[src/rtl/scc_pkg.sv]
// Shared widths, FSM encoding and per-channel state payload for the SCC channel scheduler.
package scc_pkg;

  localparam int unsigned FREQ_W      = 12;
  localparam int unsigned WAVE_ADDR_W = 5;
  localparam int unsigned SAMPLE_W    = 8;

  typedef enum logic [1:0] {
    ST_IDLE   = 2'd0,
    ST_REQ    = 2'd1,
    ST_COMMIT = 2'd2
  } state_t;

  typedef struct packed {
    logic [FREQ_W-1:0]      cnt;
    logic [WAVE_ADDR_W-1:0] wave;
  } chan_state_t;

endpackage

[src/rtl/scc_channel_state_bank.sv]
// Per-channel frequency register, counter and wave address with generator write-back and CPU write.
// SCC_FREQ_WRITE_RESET_EN: a CPU frequency write also clears that channel's counter and wave address.
module scc_channel_state_bank
  import scc_pkg::*;
#(
  parameter int unsigned CHANNELS = 5,
  parameter int unsigned CH_W     = 3
) (
  input  logic                   clk,
  input  logic                   reset,
  input  logic [CH_W-1:0]        rd_ch,
  output logic [FREQ_W-1:0]      rd_freq,
  output logic [FREQ_W-1:0]      rd_cnt,
  output logic [WAVE_ADDR_W-1:0] rd_wave,
  input  logic                   wb_en,
  input  logic [CH_W-1:0]        wb_ch,
  input  logic [FREQ_W-1:0]      wb_cnt,
  input  logic [WAVE_ADDR_W-1:0] wb_wave,
  input  logic                   cpu_we,
  input  logic [CH_W-1:0]        cpu_ch,
  input  logic [FREQ_W-1:0]      cpu_freq
);

  localparam int unsigned DEPTH = 1 << CH_W;

  chan_state_t       st_q   [DEPTH];
  logic [FREQ_W-1:0] freq_q [DEPTH];
  logic              cpu_hit;

  // Writes to channels beyond CHANNELS are dropped; the extra entries stay at reset.
  assign cpu_hit = cpu_we && ({1'b0, cpu_ch} < (CH_W+1)'(CHANNELS));

  always_ff @(posedge clk or posedge reset) begin
    if (reset) begin
      for (int unsigned i = 0; i < DEPTH; i++) begin
        st_q[i]   <= '0;
        freq_q[i] <= '0;
      end
    end else begin
      if (cpu_hit) freq_q[cpu_ch] <= cpu_freq;
      if (wb_en) st_q[wb_ch] <= '{cnt: wb_cnt, wave: wb_wave};
`ifdef SCC_FREQ_WRITE_RESET_EN
      // Placed after the write-back so the clear wins on a same-channel collision.
      if (cpu_hit) st_q[cpu_ch] <= '0;
`endif
    end
  end

  assign rd_freq = freq_q[rd_ch];
  assign rd_cnt  = st_q[rd_ch].cnt;
  assign rd_wave = st_q[rd_ch].wave;

endmodule

[src/rtl/scc_channel_scheduler.sv]
// Time-multiplexes one external tone generator across CHANNELS wave channels, one pass per frame tick.
// Optional SCC_FREQ_WRITE_RESET_EN (in the state bank): frequency writes restart the channel.
module scc_channel_scheduler
  import scc_pkg::*;
#(
  parameter int unsigned CHANNELS = 5,
  parameter int unsigned CH_W     = 3
) (
  input  logic                   clk,
  input  logic                   reset,
  input  logic                   clk_en,
  input  logic                   reg_we,
  input  logic [CH_W-1:0]        reg_ch,
  input  logic [FREQ_W-1:0]      reg_freq,
  input  logic [CHANNELS-1:0]    key_on,
  output logic [WAVE_ADDR_W-1:0] tg_wave_address_in,
  output logic [FREQ_W-1:0]      tg_frequency_count_in,
  output logic [FREQ_W-1:0]      tg_reg_frequency_count,
  input  logic [WAVE_ADDR_W-1:0] tg_wave_address_out,
  input  logic [FREQ_W-1:0]      tg_frequency_count_out,
  output logic                   mem_req,
  output logic [CH_W+4:0]        mem_addr,
  input  logic                   mem_ack,
  input  logic [SAMPLE_W-1:0]    mem_rdata,
  output logic                   sample_valid,
  output logic [CH_W-1:0]        sample_ch,
  output logic [SAMPLE_W-1:0]    sample_data,
  output logic                   frame_end,
  output logic                   busy,
  output logic                   overrun
);

  localparam logic [CH_W-1:0] LAST_CH = CH_W'(CHANNELS - 1);

  state_t              state, state_nxt;
  logic [CH_W-1:0]     ch, ch_nxt;
  logic [SAMPLE_W-1:0] rdata_q, rdata_nxt;
  logic                wb_en;

  scc_channel_state_bank #(
    .CHANNELS(CHANNELS),
    .CH_W    (CH_W)
  ) u_bank (
    .clk     (clk),
    .reset   (reset),
    .rd_ch   (ch),
    .rd_freq (tg_reg_frequency_count),
    .rd_cnt  (tg_frequency_count_in),
    .rd_wave (tg_wave_address_in),
    .wb_en   (wb_en),
    .wb_ch   (ch),
    .wb_cnt  (tg_frequency_count_out),
    .wb_wave (tg_wave_address_out),
    .cpu_we  (reg_we),
    .cpu_ch  (reg_ch),
    .cpu_freq(reg_freq)
  );

  always_ff @(posedge clk or posedge reset) begin
    if (reset) begin
      state   <= ST_IDLE;
      ch      <= '0;
      rdata_q <= '0;
      overrun <= 1'b0;
    end else begin
      state   <= state_nxt;
      ch      <= ch_nxt;
      rdata_q <= rdata_nxt;
      // A tick arriving during any pass (including its last commit) is dropped and flagged.
      overrun <= clk_en && (state != ST_IDLE);
    end
  end

  always_comb begin
    state_nxt    = state;
    ch_nxt       = ch;
    rdata_nxt    = rdata_q;
    wb_en        = 1'b0;
    mem_req      = 1'b0;
    busy         = 1'b1;
    sample_valid = 1'b0;
    frame_end    = 1'b0;
    sample_data  = '0;
    case (state)
      ST_IDLE: begin
        busy = 1'b0;
        if (clk_en) begin
          ch_nxt    = '0;
          state_nxt = ST_REQ;
        end
      end
      ST_REQ: begin
        mem_req = 1'b1;
        if (mem_ack) begin
          rdata_nxt = mem_rdata;
          state_nxt = ST_COMMIT;
        end
      end
      ST_COMMIT: begin
        wb_en        = 1'b1;
        sample_valid = 1'b1;
        sample_data  = key_on[ch] ? rdata_q : '0;
        if (ch == LAST_CH) begin
          frame_end = 1'b1;
          state_nxt = ST_IDLE;
        end else begin
          ch_nxt    = ch + CH_W'(1);
          state_nxt = ST_REQ;
        end
      end
      default: begin
        busy      = 1'b0;
        state_nxt = ST_IDLE;
      end
    endcase
  end

  assign mem_addr  = {ch, tg_wave_address_in};
  assign sample_ch = ch;

endmodule

[config.mk]
export PLATFORM = asap7
export DESIGN_NAME = scc_channel_scheduler
export DESIGN_NICKNAME = d
export VERILOG_FILES = /design/src/rtl/scc_pkg.sv /design/src/rtl/scc_channel_state_bank.sv /design/src/rtl/scc_channel_scheduler.sv
export SDC_FILE = /design/constraint.sdc
export NUM_CORES = 1
export LEC_CHECK = 0
export BUFFER_PORTS_ARGS = -buffer_cell BUFx2_ASAP7_75t_R
export CAP_MARGIN = 30
export CORE_ASPECT_RATIO = 1.5
export CORE_MARGIN = 1
export CORE_UTILIZATION = 55
export CORNER = BC
export CTS_BUF_LIST = BUFx2_ASAP7_75t_R BUFx4_ASAP7_75t_R BUFx8_ASAP7_75t_R
export DETAILED_ROUTE_END_ITERATION = 8
export PLACE_DENSITY = 0.76
export SETUP_SLACK_MARGIN = 30.0
export SLEW_MARGIN = 20
export SYNTH_ARGS = -nofsm -noshare
export SYNTH_HDL_FRONTEND = slang
export SYNTH_SLANG_ARGS = --single-unit
export TNS_END_PERCENT = 10
[constraint.sdc]
# times in ps, capacitances in fF
create_clock -name clk -period 450 [get_ports clk]
set_input_delay 22.5 -clock clk [delete_from_list [all_inputs] [get_ports clk]]
set_output_delay 22.5 -clock clk [all_outputs]
set_load 2 [all_outputs]
==> results of run 1 <==
==> power by group through the flow <==
stage	Clock, mW	Sequential (mW)	Combinational (mW)
after detailed placement	0	1.13	1.50
after global routing	0.505	1.13	1.63
after global placement	0	1.13	1.49
after CTS	0.486	1.12	1.57
after floorplan	0	1.11	1.29
final	0.483	1.12	1.57
==> repair_timing <==
action | 4_1_cts | 5_1_grt
hold buffers | 141 | 3
resized for setup | 0 | 0
hold endpoints to repair | 261 | 31
==> worst max-delay path, cell delays in order (launching register included) <==
cell and delay, ps:
DFFASRHQNx1 68, BUFx3 40, BUFx3 49, OA211x2 52
OR3x1 21, OA21x2 14, BUFx2 16
==> per-stage QoR <==
step                      util, %  hold WS (ps)
final                        66.2          1.58
after global routing         66.2         0.379
after CTS                    66.1        0.0107
after global placement       60.8          39.6
after detailed placement     60.9          39.5
after floorplan                 -          22.0
==> cell families after synthesis <==
logic type	after synthesis	synth area share (%)
AO/OA/AOI/OAI	374	24.4
AND/OR/NAND/NOR	346	18.8
flip-flops	210	48.9
buffers and inverters	183	7.90
other	1	0.0269
==> metal layers <==
metal	GRT usage (%)	routed length (um)
M2	24.1	1160
M3	24.9	1840
M4	2.05	314
M5	2.20	83
M6	0	0
M7	0	0
==> state kept, by name, summed over array words and instances (netlist names) <==
signal and cells:
u_bank.freq_q 60, sample_ch 3, u_bank.st_q 136, state 2
overrun 1, rdata_q 8
==> cell usage after synthesis (all sizes together) <==
| cell | count |
|---|---|
| OR4 | 9 |
| AO32 | 2 |
| OR5 | 2 |
| INV | 84 |
| AOI211 | 12 |
| AND4 | 1 |
| AO21 | 46 |
| OA21 | 231 |
| NOR2 | 2 |
| OR3 | 22 |
| AND2 | 19 |
| OA211 | 64 |
| BUF | 99 |
| TIEHI | 1 |
| NAND2 | 252 |
| OR2 | 39 |
| AO22 | 1 |
| OAI21 | 18 |
| DFFASRHQN | 210 |
==> path summary, 6_finish.rpt <==
| check | startpoint | endpoint | slack (ps) |
|---|---|---|---|
| setup / recovery | sample_ch[1]$_DFFE_PP0P_ | tg_wave_address_in[0] | 82 |
| hold / removal | tg_frequency_count_out[3] | u_bank.st_q[25]$_DFFE_PP0P_ | 2 |
| setup reg to reg | sample_ch[1]$_DFFE_PP0P_ | u_bank.st_q[133]$_DFFE_PP0P_ | 144 |
| hold reg to reg | u_bank.freq_q[81]$_DFFE_PP0P_ | u_bank.freq_q[81]$_DFFE_PP0P_ | 47 |
| max in group asynchronous | reset | u_bank.st_q[52]$_DFFE_PP0P_ | 297 |
| min in group asynchronous | reset | u_bank.freq_q[45]$_DFFE_PP0P_ | 11 |
==> cell type report <==
| class | count | area, um2 |
|---|---|---|
| clock buffer | 32 | 4.56 |
| inverter | 84 | 3.85 |
| clock inverter | 1 | 0.0729 |
| sequential | 210 | 79.6 |
| multi-input combinational | 720 | 70.2 |
| fill | 1560 | 98.1 |
| timing repair buffer | 270 | 20.7 |
| tap | 154 | 4.49 |
| tie | 210 | 9.19 |
==> results_dict.tcl, run 1 <==
set metrics [dict create \
    cts_buffers 23 \
    core_um2 291 \
    place_inst 1503 \
    setup_viol 0 \
    cap_violations 0 \
    dr.pass1.iters 4 \
    grt_overflow_total 0 \
    die_h_um 23.1 \
    die_x_um 16.0 \
    p_clk_share_pct 15.2 \
    numPortBuffers 102 \
    holdPathStages 4 \
    fin_crit_ps 368 \
    power_density_mw_per_mm2 16500 \
    grt_pass1_vias 10600 \
    finalWirelength_um 3400 \
    row_count 77 \
    hold_viol_final 0 \
    path_max_fanout 52 \
    viasPerCell 6.84 \
    gp_congestion 0.556 \
    final_common_cell "BUFx2" \
    post_dp_cell_area_um2 177 \
    vias 11500 \
    ys_seq_elements 210 \
    sw_frac_of_total_pct 35.1 \
    dp_slack_ps 161 \
    start_util_pct 55.9 \
    cts_num_sinks 210 \
    areaGrowthSynthToFinish_pct 18.4 \
    io_pins 103 \
    synth_largest_area_cell "DFFASRHQNx1" \
    power_mw 3.17 \
    leakagePower_nw 97.5 \
    crit_path_start_kind "register" \
    setup_tns_ps 0 \
    max_freq_mhz 2720 \
    first_iter_violations 240 \
    worst_pin_slew_ps 175 \
    fin_area_um2 193 \
    diodes 0 \
    internal-power_mw 2.06 \
    comb_power_share_pct 49.4 \
    fin_crit_sh_pct 81.8 \
    seq_power_share_pct 35.4 \
    grt_use_total_pct 11.0 \
    ys_types 26 \
    fin_ws_ps 82.0 \
    grt_max_degree 104 \
    switchingPower_mw 1.11 \
    status "complete, no violations" \
    critPathKind "register to output pin" \
    drv_slew 0 \
    synthCells 1114 \
    path_clk_slew_ps 12 \
    yosys-top-cells-area "DFFASRHQNx1 49%, OA21x2 14%, NAND2x1 14%" \
    worstPathRequired_ps 428 \
    postCtsSetupBuffers 0 \
    peakVddDrop_mv 5.02 \
    dp_hpwl_um 2210 \
    drc_errors 0 \
    r2r_cells 7 \
    stdcell_count 1681 \
    dieArea_um2 370 \
    insertion_delay_ps 71 \
    ant_nets 0 \
    final_cell_mix "254 x BUFx2, 252 x NAND2x1, 231 x OA21x2, 210 x DFFASRHQNx1, 210 x TIEHIx1" \
    wl_per_cell_um 2.02 \
    htreeDepth 1 \
    syn_avg_cell_area_um2 0.146 \
    drive_above_1_share_pct 43.5 \
    slew_headroom_pct 45.2 \
    fin_worst_skew_ps 4.87 \
    max-clock-path-buffers 3 \
    grt_first_pass_wirelength_um 5360 \
    synthesis.area_um2 163 \
    netlist.area_leader.share_pct 48.9 \
    clock-root-buffer "BUFx4" \
    crit_arrival_ps 346 \
    end_kind "output pin" \
    ys_warn_count 1 \
    seq_area_frac_synth_pct 48.9 \
    worstHoldPathType "primary input to register" \
    final_nets 1569 \
    rsz0062_at_grt "no" \
    cts_tree "done" \
]
No activity file was read; power rests on OpenSTA's default activity.
==> inputs of run 2 (changes only) <==
ABC_AREA = 1   (was not set)
clock period = 370 ps   (was 450 ps; I/O delays follow)
==> run 2 against run 1 <==
  * Via count grew 14%
  * Register-to-register slack lost 46 ps
  * Clock power grew 43%
  * Setup slack lost 35 ps
  * Critical path type unchanged
  * Highest routed layer unchanged
==> results_dict.tcl, run 2 <==
set metrics [dict create \
    netlist.area_leader.share_pct 41.9 \
    wl_per_cell_um 1.95 \
    synthCells 1449 \
    ys_seq_elements 210 \
    seq_area_frac_synth_pct 41.9 \
    dr.pass1.iters 4 \
    power_mw 4.24 \
    insertion_delay_ps 62 \
    io_pins 103 \
    worstHoldPathType "primary input to register" \
    power_density_mw_per_mm2 19300 \
    grt_first_pass_wirelength_um 6300 \
    max_freq_mhz 3090 \
    setup_tns_ps 0 \
    die_x_um 17.2 \
    clock-root-buffer "BUFx8" \
    areaGrowthSynthToFinish_pct 15.8 \
    drv_slew 0 \
    ys_warn_count 1 \
    cp_top_family "simple AND/OR/NAND/NOR gates" \
    drc_errors 0 \
    fin_worst_skew_ps 3.06 \
    synth-async-reset-ratio_pct 100 \
    ant_nets 0 \
    finalWirelength_um 3900 \
    whs_ps 1.37 \
    htreeDepth 1 \
    worstPathRequired_ps 352 \
    viasPerCell 6.53 \
    worst_pin_slew_ps 184 \
    dp_slack_ps 103 \
    setup_viol 0 \
    syn_avg_cell_area_um2 0.131 \
    grt_use_total_pct 11.2 \
    slowest_stage "DFFASRHQNx1" \
    fin_crit_ps 323 \
    path_cells "BUFx6f > AND2x2 > NOR2x1 > OAI21x1 > NAND2x1 > BUFx2" \
    cts_tree "done" \
    synth_largest_area_cell "DFFASRHQNx1" \
    critical_path.max_stage_delay_ps 64 \
    fin_util_pct 64.9 \
    first_iter_violations 225 \
    crit_arrival_ps 305 \
    ys_types 26 \
    largest_registers "u_bank.st_q x136, u_bank.freq_q x60, rdata_q x8" \
    fin_crit_sh_pct 87.4 \
    cap_violations 0 \
    cts_buffers 24 \
    final_cell_mix "232 x NAND2x1, 230 x BUFx2, 220 x INVx1, 210 x DFFASRHQNx1, 210 x TIEHIx1" \
    yosysMostFrequentCell "NAND2x1" \
    drive_above_1_share_pct 21.4 \
    critPathKind "register to output pin" \
    peakVddDrop_mv 7.73 \
    grt_overflow_total 0 \
    final_nets 1875 \
    path_clk_slew_ps 12 \
    dieArea_um2 425 \
    rsz0062_at_grt "no" \
    grt_max_degree 75 \
    leakagePower_nw 108 \
    numPortBuffers 102 \
    yosys-top-cells-area "DFFASRHQNx1 42%, OAI21x1 12%, NAND2x1 11%" \
    start_util_pct 56.0 \
    gp_congestion 0.564 \
    max_flop_register "u_bank.st_q" \
    end_kind "output pin" \
    crit_buf_inv 2 \
    path_max_fanout 73 \
    max-clock-path-buffers 3 \
    grt_pass1_vias 12400 \
    largest_reg_flops 136 \
    row_count 83 \
    core_um2 339 \
    final_common_cell "NAND2x1" \
    dp_hpwl_um 2500 \
    cts_num_sinks 210 \
    crit_path_start_kind "register" \
    slew_headroom_pct 42.4 \
    ctsResizeCount 0 \
    hold_viol_final 0 \
    status "complete, no violations" \
    diodes 0 \
    synthTopCellsByCount "232 x NAND2x1, 224 x INVx1, 210 x DFFASRHQNx1" \
    synth_ff_type "DFFASRHQNx1" \
    die_h_um 24.8 \
    synthesis.area_um2 190 \
    vias 13100 \
    fin_ws_ps 46.5 \
]
## run 2: changes by cell type in the layout (fill, tap and decap cells not counted), sizes merged, moves of 38 or more
| cell | previous run | this run |
|---|---|---|
| INV | 85 | 226 |
| NAND3 | 0 | 38 |
| OA21 | 231 | 42 |
| OAI21 | 18 | 195 |
| NOR2 | 2 | 193 |
| AOI21 | 0 | 90 |
| OA211 | 64 | 0 |
## run 2: kinds of logic after synthesis
logic type | synth area share (%)
other | 0.0230
flip-flops | 41.9
AND/OR/NAND/NOR | 25.4
buffers and inverters | 10.3
AO/OA/AOI/OAI | 22.4
## run 2: per-layer routing
metal	track usage [%]	routed length, um
M6	0	0
M7	0	0
M5	1.90	76
M2	24.6	1310
M4	2.06	361
M3	25.6	2150
## run 2: area by class of cell
type                       count  area [um2]
inverter                     225        10.0
tap                          166        4.84
clock inverter                 1      0.0729
tie                          210        9.19
clock buffer                  37        5.76
fill                        1845         119
sequential                   210        79.6
multi-input combinational    898        90.7
timing repair buffer         256        19.7
## run 2: through the flow
stage | cell area (um2) | instances
global placement | 205 | 1840
floorplan | 199 | 1658
finish | 220 | 2003
CTS | 220 | 1999
global route | 220 | 2003
detailed placement | 205 | 1840
## run 2: worst reg2reg max path, delay by kind of cell, from the launching register on
| family | cells | stage delay (ps) |
|---|---|---|
| buffers and inverters | 2 | 61 |
| AO/OA/AOI/OAI | 1 | 7 |
| flip-flops | 1 | 55 |
| AND/OR/NAND/NOR | 4 | 134 |
## run 2: path summary, 6_finish.rpt
check,from,endpoint,slack (ps),depth (start not counted)
min in group asynchronous,reset,overrun$_DFF_PP0_,9,4
max in group asynchronous,reset,u_bank.freq_q[77]$_DFFE_PP0P_,257,5
hold reg to reg,u_bank.st_q[99]$_DFFE_PP0P_,u_bank.st_q[99]$_DFFE_PP0P_,46,3
setup / recovery,sample_ch[0]$_DFFE_PP0P_,tg_frequency_count_in[4],47,6
hold / removal,tg_wave_address_out[3],u_bank.st_q[54]$_DFFE_PP0P_,1,5
setup reg to reg,state[1]$_DFFE_PP0P_,u_bank.st_q[44]$_DFFE_PP0P_,97,7
## run 2: power by group
group          switching, mW  internal, mW
clock                  0.301         0.389
combinational           1.33         0.895
sequential             0.133          1.19
## run 2: what timing repair did
action	4_1_cts	5_1_grt
setup buffers	0	4
hold endpoints to repair	281	0
endpoints found under the setup margin	0	1
hold buffers	121	0
